==> config.mk <==
export PLATFORM = ihp-sg13g2
export DESIGN_NAME = dbus_arbiter
export DESIGN_NICKNAME = d
export VERILOG_FILES = /design/src/rtl/dbus_arbiter.sv
export SDC_FILE = /design/constraint.sdc
export NUM_CORES = 1
export LEC_CHECK = 0
export BUFFER_PORTS_ARGS = -buffer_cell sg13g2_buf_1
export CAP_MARGIN = 20
export CORE_UTILIZATION = 32
export CTS_CLUSTER_DIAMETER = 150
export DETAILED_ROUTE_END_ITERATION = 10
export PLACE_DENSITY = 0.86
export RECOVER_POWER = 100
export SYNTH_ARGS = -nofsm -noshare
export SYNTH_HDL_FRONTEND = slang
export SYNTH_SLANG_ARGS = --single-unit
==> constraint.sdc <==
create_clock -name clock -period 2.8 [get_ports clock]
set_input_delay 0.42 -clock clock [delete_from_list [all_inputs] [get_ports clock]]
set_output_delay 0.42 -clock clock [all_outputs]
set_load 0.01 [all_outputs]
==> src/rtl/dbus_arbiter.sv <==
// Two-master data-bus arbiter: round-robin grant with a stall lock, and read
// responses steered back to their issuer through an in-order owner FIFO.
module dbus_arbiter #(
    parameter int ADDR_W      = 32,
    parameter int DATA_W      = 32,
    parameter int OUTSTANDING = 2
) (
    input  logic                clock,
    input  logic                reset,

    input  logic                io_m0_req_valid,
    output logic                io_m0_req_ready,
    input  logic [ADDR_W-1:0]   io_m0_req_bits_addr,
    input  logic [DATA_W-1:0]   io_m0_req_bits_wdata,
    input  logic                io_m0_req_bits_wen,
    input  logic [DATA_W/8-1:0] io_m0_req_bits_wstrb,
    output logic                io_m0_resp_valid,
    input  logic                io_m0_resp_ready,
    output logic [DATA_W-1:0]   io_m0_resp_bits,

    input  logic                io_m1_req_valid,
    output logic                io_m1_req_ready,
    input  logic [ADDR_W-1:0]   io_m1_req_bits_addr,
    input  logic [DATA_W-1:0]   io_m1_req_bits_wdata,
    input  logic                io_m1_req_bits_wen,
    input  logic [DATA_W/8-1:0] io_m1_req_bits_wstrb,
    output logic                io_m1_resp_valid,
    input  logic                io_m1_resp_ready,
    output logic [DATA_W-1:0]   io_m1_resp_bits,

    output logic                io_bus_req_valid,
    input  logic                io_bus_req_ready,
    output logic [ADDR_W-1:0]   io_bus_req_bits_addr,
    output logic [DATA_W-1:0]   io_bus_req_bits_wdata,
    output logic                io_bus_req_bits_wen,
    output logic [DATA_W/8-1:0] io_bus_req_bits_wstrb,
    input  logic                io_bus_resp_valid,
    output logic                io_bus_resp_ready,
    input  logic [DATA_W-1:0]   io_bus_resp_bits
);

    localparam int PTR_W = (OUTSTANDING > 1) ? $clog2(OUTSTANDING) : 1;
    localparam int CNT_W = $clog2(OUTSTANDING) + 1;
    localparam logic [CNT_W-1:0] FULL_CNT = CNT_W'(OUTSTANDING);
    localparam logic [PTR_W-1:0] LAST_PTR = PTR_W'(OUTSTANDING - 1);

    logic                   lock;
    logic                   lock_id;
    logic                   rr_ptr;
    logic                   grant;
    logic                   g_valid;
    logic                   accept;
    logic                   push;
    logic                   pop;
    logic                   full;
    logic                   empty;
    logic                   head;
    logic [OUTSTANDING-1:0] owner;
    logic [PTR_W-1:0]       wr_ptr;
    logic [PTR_W-1:0]       rd_ptr;
    logic [CNT_W-1:0]       count;

    function automatic logic [PTR_W-1:0] next_ptr(input logic [PTR_W-1:0] p);
        return (p == LAST_PTR) ? '0 : p + PTR_W'(1);
    endfunction

    always_comb begin
        grant = 1'b0;
        if (lock)
            grant = lock_id;
        else if (io_m0_req_valid && io_m1_req_valid)
            grant = rr_ptr;
        else if (io_m1_req_valid)
            grant = 1'b1;
    end

    assign g_valid               = grant ? io_m1_req_valid      : io_m0_req_valid;
    assign io_bus_req_bits_addr  = grant ? io_m1_req_bits_addr  : io_m0_req_bits_addr;
    assign io_bus_req_bits_wdata = grant ? io_m1_req_bits_wdata : io_m0_req_bits_wdata;
    assign io_bus_req_bits_wen   = grant ? io_m1_req_bits_wen   : io_m0_req_bits_wen;
    assign io_bus_req_bits_wstrb = grant ? io_m1_req_bits_wstrb : io_m0_req_bits_wstrb;

    assign full  = (count == FULL_CNT);
    assign empty = (count == '0);
    assign head  = owner[rd_ptr];

    // Only reads consume an owner slot, so only reads are held back by a full FIFO;
    // the full test deliberately ignores a pop happening in the same cycle.
    assign io_bus_req_valid = !reset && g_valid && !(!io_bus_req_bits_wen && full);
    assign accept           = io_bus_req_valid && io_bus_req_ready;
    assign io_m0_req_ready  = accept && !grant;
    assign io_m1_req_ready  = accept && grant;
    assign push             = accept && !io_bus_req_bits_wen;

    assign io_m0_resp_valid = !reset && !empty && io_bus_resp_valid && !head;
    assign io_m1_resp_valid = !reset && !empty && io_bus_resp_valid && head;
    assign io_m0_resp_bits  = io_bus_resp_bits;
    assign io_m1_resp_bits  = io_bus_resp_bits;

    // An unowned response is sunk rather than allowed to wedge the bus.
    always_comb begin
        io_bus_resp_ready = 1'b0;
        if (!reset)
            io_bus_resp_ready = empty ? 1'b1 : (head ? io_m1_resp_ready : io_m0_resp_ready);
    end

    assign pop = io_bus_resp_valid && io_bus_resp_ready && !empty;

    always_ff @(posedge clock or posedge reset) begin
        if (reset) begin
            lock    <= 1'b0;
            lock_id <= 1'b0;
            rr_ptr  <= 1'b0;
            owner   <= '0;
            wr_ptr  <= '0;
            rd_ptr  <= '0;
            count   <= '0;
        end else begin
            if (accept) begin
                lock   <= 1'b0;
                rr_ptr <= ~grant;
            end else if (io_bus_req_valid) begin
                lock    <= 1'b1;
                lock_id <= grant;
            end
            if (push) begin
                owner[wr_ptr] <= grant;
                wr_ptr        <= next_ptr(wr_ptr);
            end
            if (pop)
                rd_ptr <= next_ptr(rd_ptr);
            case ({push, pop})
                2'b10:   count <= count + CNT_W'(1);
                2'b01:   count <= count - CNT_W'(1);
                default: count <= count;
            endcase
        end
    end

    a_no_orphan_resp: assert property (@(posedge clock) disable iff (reset)
        !(io_bus_resp_valid && empty));

    a_locked_holds_valid: assert property (@(posedge clock) disable iff (reset)
        lock |-> (lock_id ? io_m1_req_valid : io_m0_req_valid));

endmodule

==> results of run 1 <==
sequential cells by signal, summed over array words and instances (netlist names):
signal   count
count        2
lock         1
wr_ptr       1
rr_ptr       1
owner        2
lock_id      1
rd_ptr       1
cells by family after synthesis:
| group | after synthesis | synth area share (%) |
|---|---|---|
| AO/OA/AOI/OAI | 5 | 1.62 |
| AND/OR/NAND/NOR | 30 | 9.61 |
| buffers and inverters | 79 | 20.9 |
| XOR/XNOR | 4 | 2.08 |
| multiplexers | 77 | 50.0 |
| flip-flops | 9 | 15.8 |
worst max-delay path, delay by kind of cell:
family | cells | cell delay [ns]
buffers and inverters | 4 | 0.65
AO/OA/AOI/OAI | 1 | 0.26
AND/OR/NAND/NOR | 1 | 0.08
multiplexers | 1 | 0.21
metal layers:
layer / vias up / GRT usage [%]
Metal1: 973 / -
Metal2: 901 / 26.2
Metal3: 89 / 12.1
Metal4: 6 / 1.04
Metal5: - / 0.493
area by class of cell:
class,count,area [um2]
clock buffer,3,43.5
clock inverter,1,5.44
fill,532,4460
inverter,6,32.7
multi-input combinational,116,1770
sequential,9,441
timing repair buffer,234,1700
cells in the final DEF, fill, tap and decap left out, drive strengths merged:
| cell type | netlist | layout |
|---|---|---|
| buf | 73 | 237 |
| mux2 | 77 | 77 |
| dfrbpq | 9 | 9 |
| inv | 6 | 7 |
| nor2 | 7 | 7 |
| o21ai | 5 | 5 |
| nor3 | 5 | 5 |
| nand2b | 4 | 4 |
| xnor2 | 4 | 4 |
| nor2b | 3 | 3 |
| nand2 | 3 | 3 |
| and2 | 3 | 3 |
| nor4 | 2 | 2 |
| nand3b | 1 | 1 |
| or4 | 1 | 1 |
| nand4 | 1 | 1 |
power by group:
group	total (mW)	internal [mW]	switching, mW
clock network	0.0714	0.0404	0.0308
registers	0.285	0.255	0.0297
logic	0.923	0.502	0.422
through the flow:
stage	setup slack (ns)	utilization [%]	power [mW]	instances	hold WS (ns)
after floorplan	1.27	-	0.948	204	0.268
after global placement	0.743	46.6	1.19	365	0.285
after detailed placement	0.700	46.6	1.22	365	0.297
after CTS	0.691	47.2	1.30	369	0.308
after global routing	0.597	47.2	1.37	369	0.322
final	0.746	47.2	1.28	369	0.301
path summary, 6_finish.rpt:
check | cells past startpoint | end | slack, ns
worst max-delay path | 7 | io_bus_req_bits_addr[23] | 0.75
worst min-delay path | 1 | rd_ptr | 0.30
worst max register to register | 6 | lock | 1.38
worst min register to register | 1 | rd_ptr | 0.30
max in group asynchronous | 3 | owner[0] | 1.96
min in group asynchronous | 2 | lock | 0.57
==> summary.md, run 1 <==
| Metric | Value |
|---|---|
| Global-route usage over all layers | `9.51%` |
| Post-synthesis cell area | `2790 um2` |
| Final setup viols | `0` |
| Cells after Synth | `around 200` |
| Ys flop type | `dfrbpq_1` |
| Post-synthesis sequential area ratio | `15.8%` |
| Post-CTS Resized | `0` |
| Dominant cell by count in the synthesized netlist | `mux2_1` |
| Clk slew on worst S/H paths | `0.04 ns` |
| Final nets | `between 500 and 600` |
| Initial antenna violation count | `0` |
| RSZ-0062 raised after global routing | `no` |
| Initial drt markers | `143` |
| Antenna viol nets, final | `0` |
| Final instance area | `3990 um2` |
| Initial cell density of the core | `between 30 and 40%` |
| Global-route wire length before repair | `16800 um` |
| Post-detail-place hpwl | `approximately 11000 um` |
| Slew Viols, Final | `0` |
| Clock Latency Late Sink | `0.17 ns` |
| Final Hold Fails | `0` |
| Chip height | `128 um` |
| DIE WIDTH | `128 um` |
| Syn. warnings | `1` |
| Largest area contributor in the netlist | `mux2_1` |
| N_diodes | `0` |
| DRC Markers | `0` |
| Hold Buf Count CTS | `0` |
| Post-synth net total | `382` |
| Post-synthesis cell type count | `18` |
| Grt ovf | `0` |
| Root buffer cell | `buf_4` |
| Average cell area after synthesis | `13.7 um2` |
| Clock sink total | `9` |
| Hold Path Class | `flop to flop` |
| Metal4 wire length | `533 um` |
| Number of global-route vias before repair | `roughly 2200` |
| Cell breakdown of the critical path | `buf_1 -> nor2b_1 -> o21ai_1 -> buf_1 -> buf_1 -> mux2_1 -> buf_1` |
| Cell Rows | `24` |
| Crit path from | `io_m0_req_valid` |
| Share of layout cells above drive strength 1 | `0.813%` |
| Io pins | `317` |
| Placed inst area | `between 3000 and 4000 um2` |
| Synth-to-Final Area Change | `42.8%` |
| Setup Crit Path Kind | `input port to output port` |
| Layout Skew | `0.00400 ns` |
| Core area | `roughly 8400 um2` |
| DRT Wirelength | `between 10000 and 15000 um` |
| Startpoint Class | `input port` |
| Final min period | `2.05 ns` |
| Normalized max-slew margin | `88.0%` |
| Worst-path cell with the longest stage delay | `o21ai_1` |
| H-Tree Depth | `1` |
| Synth area leaders | `mux2_1 50%, buf_1 17%, dfrbpq_1 16%` |
| TritonCTS clock tree | `built` |
| Crit path max fanout | `8` |
| Req. time, crit path | `2.38 ns` |
| Static leakage | `295 nW` |
| Clk buf depth | `2` |
| Largest net degree at the start of global routing | `9` |
| # Taps | `0` |
| Area share of the largest cell type after synthesis | `between 50% and 60%` |
| CP Capture Type | `output port` |
| Number of detailed-route iterations in the first pass | `4` |
| DIE AREA | `about 16000 um2` |
| Max cap viols | `0` |
| CTS Buf Count | `3` |
| VDD IR max | `0.00216 V` |
| #FFs+latches synth | `9` |
| DR WL Metal3 | `4490 um` |
| Vias per cell | `5.34` |
| Worst-Margin Slew | `around 0.3 ns` |
| R2r startpoint | `lock` |
| DR top layer | `Metal5` |
| Power Dens Cells | `~320 nW/um2` |
| Setup TNS | `0 ns` |
| HP Start | `rd_ptr` |
| Slowest stage delay, CP | `0.26 ns` |
| Port Buf Inserts | `220` |
| WL Metal2 | `6690 um` |
| Post-CTS setup buffers | `0` |
| Crit share post-route | `73.4%` |
| WL/cell | `about 32 um` |
| Arr. time, crit path | `1.63 ns` |
| F_max | `487 MHz` |
| Final GP Congestion | `0.596` |
| Most used cell, CP | `buf_1` |
| Vias | `1969` |
| Max-fanout violation count | `0` |
| Commonest cells post-synth | `77 x mux2_1, 64 x buf_1, 9 x dfrbpq_1, 8 x buf_2, 7 x nor2_1` |
| Status | `completed` |
No activity file was read; power rests on OpenSTA's default activity.
==> inputs of run 2 (changes only) <==
--- a/config.mk
+++ b/config.mk
@@ -7,10 +7,10 @@
 export LEC_CHECK = 0
 export BUFFER_PORTS_ARGS = -buffer_cell sg13g2_buf_1
 export CAP_MARGIN = 20
-export CORE_UTILIZATION = 32
+export CORE_UTILIZATION = 30
 export CTS_CLUSTER_DIAMETER = 150
 export DETAILED_ROUTE_END_ITERATION = 10
-export PLACE_DENSITY = 0.86
+export PLACE_DENSITY = 0.81
 export RECOVER_POWER = 100
 export SYNTH_ARGS = -nofsm -noshare
 export SYNTH_HDL_FRONTEND = slang
==> constraint.sdc (replaced) <==
create_clock -name clock -period 2.1 [get_ports clock]
set_input_delay 0.315 -clock clock [delete_from_list [all_inputs] [get_ports clock]]
set_output_delay 0.315 -clock clock [all_outputs]
set_load 0.01 [all_outputs]
==> run 2 against run 1 <==
Against the previous run: critical path depth up 1; design area rose by 0.64%; sequential share of layout area decreased by 0.070 points; register-to-register slack got worse by 0.51 ns; global-route usage decreased by 0.51 points; largest cell class unchanged; combinational power rose by 35%; worst hold slack lost 0.0062 ns; power increased by 35%; via count decreased by 1.2%.
==> summary.md, run 2 (synthesized netlist as in run 1, its figures left out) <==
| Metric | Value |
|---|---|
| Initial antenna violation count | `0` |
| Global-route usage over all layers | `9.00%` |
| Final nets | `551` |
| Metal4 wire length | `475 um` |
| Switching Fraction | `37.5%` |
| Filler cells | `585` |
| Core area | `9070 um2` |
| Grt ovf | `0` |
| Status | `completed` |
| WL Metal2 | `6380 um` |
| Power Dens Cells | `roughly 430 nW/um2` |
| Worst slack, placed | `0.303 ns` |
| Cell Int Power | `between 1 and 1.5 mW` |
| Crit share post-route | `between 80% and 90%` |
| F_max | `around 530 MHz` |
| Share of layout cells above drive strength 1 | `1.34%` |
| Clock sink total | `9` |
| Global-route wire length before repair | `17100 um` |
| Chip height | `132 um` |
| Final GP Congestion | `0.645` |
| Static leakage | `334 nW` |
| Worst-Margin Slew | `0.211 ns` |
| Placed inst area | `3970 um2` |
| Vias | `1945` |
| Synth-to-Final Area Change | `43.7%` |
| Post-CTS Resized | `0` |
| Startpoint Class | `input port` |
| Top flop regs | `count x2, owner x2` |
| Io pins | `~320` |
| DRC Markers | `0` |
| CTS Buf Count | `3` |
| Normalized max-slew margin | `roughly nine tenths` |
| DRT Wirelength | `12000 um` |
| DIE AREA | `17300 um2` |
| Vias per cell | `about 5.2` |
| Setup TNS | `0 ns` |
| H-Tree Depth | `1` |
| WL/cell | `about 32 um` |
| Slowest stage delay, CP | `0.23 ns` |
| Final min period | `1.87 ns` |
| HP Start | `rd_ptr` |
| Number of global-route vias before repair | `roughly 2000` |
| Post-detail-place hpwl | `11200 um` |
| Most used cell, CP | `buf_1` |
| Internal reg-to-reg setup slack | `0.87 ns` |
| # Taps | `0` |
| Hold Path Class | `flop to flop` |
| Seq. cell area | `441 um2` |
| Arr. time, crit path | `between 1.5 and 2 ns` |
| Max-fanout violation count | `0` |
| Clock share of power | `under 10%` |
| Final setup viols | `0` |
| Final Hold Fails | `0` |
| Slew Viols, Final | `0` |
| RSZ-0062 raised after global routing | `no` |
| Hold Buf Count CTS | `0` |
| Power, Total | `roughly 1.7 mW` |
| Most frequent cells in the layout | `235 x buf_1, 77 x mux2_1, 9 x dfrbpq_1` |
| Initial drt markers | `170` |
| Psw | `0.647 mW` |
| Largest net degree at the start of global routing | `9` |
| Req. time, crit path | `1.78 ns` |
| Initial cell density of the core | `between 30% and 40%` |
| Multi-input logic area | `between 1500 and 2000 um2` |
| TritonCTS clock tree | `built` |
| Layout Skew | `0.00230 ns` |
| Worst-path cell with the longest stage delay | `buf_1` |
| Crit path max fanout | `8` |
| Root buffer cell | `buf_4` |
| Port Buf Inserts | `220` |
| Number of detailed-route iterations in the first pass | `4` |
| Final instance area | `4020 um2` |
| DR WL Metal3 | `5160 um` |
| Clk buf depth | `2` |
| Comb pwr share | `a little over 70%` |
| Post-CTS setup buffers | `0` |
| VDD IR max | `0.00412 V` |
| Clock Latency Late Sink | `0.17 ns` |
| Antenna viol nets, final | `0` |
| Crit path from | `io_m1_req_valid` |
| Cell breakdown of the critical path | `buf_1 -> nand2b_1 -> o21ai_1 -> buf_1 -> buf_2 -> buf_1 -> mux2_1 -> buf_1` |
| N_diodes | `0` |
| Leading cell type in the layout, fill and taps excluded | `buf_1` |
| Cell Rows | `25` |
| Clk slew on worst S/H paths | `roughly 0.04 ns` |
| R2r startpoint | `lock` |
| Seq pwr share | `21.9%` |
| DIE WIDTH | `between 100 and 150 um` |
| Final worst slack | `0.228 ns` |
| Setup Crit Path Kind | `input port to output port` |
| Max cap viols | `0` |
| CP Capture Type | `output port` |
==> run 2: cell types whose count changed in the layout (fill, tap and decap cells not counted) <==
cell and change:
buf_1 +1, buf_2 +2
==> run 2: stage by stage <==
step | utilization [%] | std cells | hold WS [ns]
5_1_grt | 44.3 | 372 | 0.316
3_5_place_dp | 43.8 | 368 | 0.291
2_1_floorplan | - | 204 | 0.268
3_3_place_gp | 43.8 | 368 | 0.280
4_1_cts | 44.3 | 372 | 0.297
6_report | 44.3 | 372 | 0.294
==> run 2: final cells by class <==
class / instances / area share, %
multi-input combinational: 116 / 44.1
clock inverter: 1 / 0.136
sequential: 9 / 11.0
timing repair buffer: 237 / 42.9
inverter: 6 / 0.813
clock buffer: 3 / 1.08
==> run 2: power by group through the flow <==
stage / Combinational [mW] / Sequential, mW / Clock (mW)
after global placement: 1.23 / 0.379 / 0
final: 1.25 / 0.378 / 0.0927
after CTS: 1.27 / 0.379 / 0.0947
after global routing: 1.35 / 0.387 / 0.104
after floorplan: 0.895 / 0.369 / 0
after detailed placement: 1.27 / 0.381 / 0
==> run 2: worst paths after layout <==
path	to	cells past startpoint
max	io_bus_req_bits_addr[22]	8
min	rd_ptr	1
max reg2reg	owner[0]	6
min reg2reg	rd_ptr	1
max in group asynchronous	lock	3
min in group asynchronous	count[1]	2
==> run 2: layer usage <==
layer	track usage (%)	vias up
Metal1	-	976
Metal2	23.3	878
Metal3	13.1	89
Metal4	1.09	2
Metal5	0	-
==> run 2: critical path: cells and delay by family <==
kind / cells / cell delay, ns
AO/OA/AOI/OAI: 1 / 0.13
multiplexers: 1 / 0.21
AND/OR/NAND/NOR: 1 / 0.07
buffers and inverters: 5 / 0.83
==> inputs of run 3 (changes only) <==
--- a/config.mk
+++ b/config.mk
@@ -5,6 +5,7 @@
 export SDC_FILE = /design/constraint.sdc
 export NUM_CORES = 1
 export LEC_CHECK = 0
+export ABC_AREA = 1
 export BUFFER_PORTS_ARGS = -buffer_cell sg13g2_buf_1
 export CAP_MARGIN = 20
 export CORE_UTILIZATION = 30
==> run 3 against run 2 <==
Against the previous run: maximum frequency grew 4.0%; die area shrank 0.29%; final cell count grew 2.4%; non-clock buffer count shrank 1; clock skew shrank 0.00096 ns; clock power grew 1%; via count shrank 1.8%; sequential share of layout area grew 0.085 points; largest cell class is now non-clock buffers.
==> summary.md, run 3 <==
| Metric | Value |
|---|---|
| Status | `completed` |
| Clock Latency Late Sink | `between 0.15 and 0.2 ns` |
| HP Start | `rd_ptr` |
| Average cell area after synthesis | `13.0 um2` |
| Ys flop type | `dfrbpq_1` |
| Worst-path cell with the longest stage delay | `buf_1` |
| Post-synthesis sequential area ratio | `15.8%` |
| Chip height | `131 um` |
| Layout Skew | `0.00134 ns` |
| Cell Rows | `25` |
| Io pins | `317` |
| Seq pwr share | `a little over a fifth` |
| Max cap viols | `0` |
| TritonCTS clock tree | `built` |
| Crit path max fanout | `8` |
| Switching Fraction | `between 30% and 40%` |
| Internal reg-to-reg setup slack | `roughly 0.65 ns` |
| R2r startpoint | `rr_ptr` |
| Dominant cell by count in the synthesized netlist | `buf_1` |
| Global-route usage over all layers | `under 10%` |
| WHS Endpoint | `rd_ptr` |
| Most used cell, CP | `buf_1` |
| Hold Buf Count CTS | `0` |
| DIE WIDTH | `131 um` |
| Startpoint Class | `input port` |
| Hold Path Depth | `1` |
| DIE AREA | `17200 um2` |
| DRC Markers | `0` |
| Psw | `0.716 mW` |
| Number of detailed-route iterations in the first pass | `4` |
| Core area | `9070 um2` |
| DRT Wirelength | `11300 um` |
| Top flop regs | `count x2, owner x2` |
| RSZ-0062 raised after global routing | `no` |
| Placed Instances | `377` |
| F_max | `555 MHz` |
| Arr. time, crit path | `1.49 ns` |
| Antenna viol nets, final | `0` |
| Final min period | `around 1.8 ns` |
| Power, Total | `1.84 mW` |
| Initial antenna violation count | `0` |
| Power Dens Cells | `462 nW/um2` |
| Syn. warnings | `1` |
| Placed inst area | `3960 um2` |
| Final setup viols | `0` |
| Final core utilization | `43.9%` |
| Vias per cell | `5.01` |
| Root buffer cell | `buf_4` |
| Grt ovf | `0` |
| Number of global-route vias before repair | `around 1900` |
| Non-filler cells in the finished layout | `381` |
| CP Capture Type | `output port` |
| Slew Viols, Final | `0` |
| Cells after Synth | `214` |
| Multi-input logic area | `1710 um2` |
| Post-CTS Resized | `0` |
| CTS Buf Count | `3` |
| N_diodes | `0` |
| Area share of the largest cell type after synthesis | `between 40% and 50%` |
| Most frequent cells in the layout | `236 x buf_1, 69 x mux2_1, 13 x inv_1, 13 x nor2_1, 10 x nand2_1` |
| Comb pwr share | `roughly 74%` |
| VDD IR max | `about 0.0035 V` |
| Worst hold margin | `0.288 ns` |
| Clk slew on worst S/H paths | `0.04 ns` |
| Post-synthesis cell type count | `21` |
| Final worst slack | `0.300 ns` |
| Largest net degree at the start of global routing | `9` |
| Slowest stage delay, CP | `0.18 ns` |
| Cell Int Power | `1.12 mW` |
| Leading cell type in the layout, fill and taps excluded | `buf_1` |
| Post-synthesis cell area | `approximately 2800 um2` |
| Worst-Margin Slew | `0.240 ns` |
| Initial drt markers | `101` |
| Share of layout cells above drive strength 1 | `2.36%` |
| Final nets | `between 500 and 600` |
| Final Hold Fails | `0` |
| Post-CTS setup buffers | `0` |
| Clock share of power | `5.1%` |
| Synth-to-Final Area Change | `43.2%` |
| Final instance area | `3980 um2` |
| # Taps | `0` |
| Normalized max-slew margin | `90.4%` |
| H-Tree Depth | `1` |
| WL/cell | `around 30 um` |
| Final GP Congestion | `0.613` |
| #FFs+latches synth | `9` |
| Crit share post-route | `85.7%` |
| Setup Crit Path Kind | `input port to output port` |
| Port Buf Inserts | `220` |
| Clk buf depth | `2` |
| Post-detail-place hpwl | `10500 um` |
| Commonest cells post-synth | `71 x buf_1, 69 x mux2_1, 12 x inv_1, 12 x nor2_1` |
| Filler cells | `around 570` |
| Worst slack, placed | `0.406 ns` |
| Vias | `approximately 1900` |
| Largest area contributor in the netlist | `mux2_1` |
| Global-route wire length before repair | `15700 um` |
| Post-synth net total | `392` |
| Max-fanout violation count | `0` |
| Synth area leaders | `mux2_1 45%, buf_1 19%, dfrbpq_1 16%` |
| Req. time, crit path | `1.78 ns` |
| Static leakage | `338 nW` |
| Setup TNS | `0 ns` |
| Worst Reg2Reg Path Length in Cells | `11` |
| Initial cell density of the core | `30.7%` |
| Clock sink total | `9` |
| Hold Path Class | `flop to flop` |
| Cell breakdown of the critical path | `buf_1 -> inv_1 -> nor2_2 -> nand2_2 -> nand2_1 -> buf_1 -> nor2_1 -> nor2_2 -> nand2_1 -> nor2b_1 -> inv_1 -> nor2_1 -> buf_1` |
| Reg2reg end | `count[0]` |
| Seq. cell area | `441 um2` |
## run 3: cell count changes in the layout (fill, tap and decap cells not counted), sizes merged, moves of 3 or more
cell,previous run,this run
nand2,3,13
mux2,77,69
nor2,7,15
inv,7,14
a21oi,0,5
nor3,5,0
and2,3,0
nand2b,4,1
nand3,0,3
o21ai,5,2
xor2,0,3
## run 3: area by class of cell
class | count | share of cell area, %
inverters | 13 | 1.82
flip-flops and latches | 9 | 11.1
repair buffers | 236 | 43.0
multi-input cells | 119 | 42.9
clock buffers | 3 | 1.09
clock inverters | 1 | 0.137
## run 3: worst max-delay path by stage
stage / startpoint / end / depth (start not counted)
after floorplan: io_m1_req_valid / io_m1_req_ready / 8
after global placement: io_m1_req_valid / io_bus_req_bits_addr[0] / 9
after detailed placement: io_m1_req_valid / io_m1_req_ready / 13
after CTS: io_m0_req_valid / io_m1_req_ready / 13
after global routing: rr_ptr / io_m1_req_ready / 13
final: io_m1_req_valid / io_m1_req_ready / 13
## run 3: kinds of logic after synthesis
family          share of synthesized area, %
buf+inv                                 22.5
xor+xnor                                2.61
compound gates                          2.74
mux                                     45.0
flops                                   15.8
simple gates                            11.3
## run 3: critical path, delay by kind of cell
family	cells	cell delay [ns]
and+or+nand+nor	8	0.69
buffers and inverters	5	0.48
## run 3: layer usage
layer / routed length, um / global-route usage, % / vias up
Metal1: - / - / 985
Metal2: 5830 / 20.3 / 863
Metal3: 5170 / 13.6 / 60
Metal4: 260 / 0.0820 / 2
Metal5: 1 / 0 / -
## run 3: power groups by stage
stage / logic, mW / registers (mW) / clock network [mW]
2_1_floorplan: 0.989 / 0.379 / 0
3_3_place_gp: 1.35 / 0.388 / 0
3_5_place_dp: 1.39 / 0.391 / 0
4_1_cts: 1.40 / 0.389 / 0.0945
5_1_grt: 1.48 / 0.395 / 0.102
6_report: 1.36 / 0.387 / 0.0936
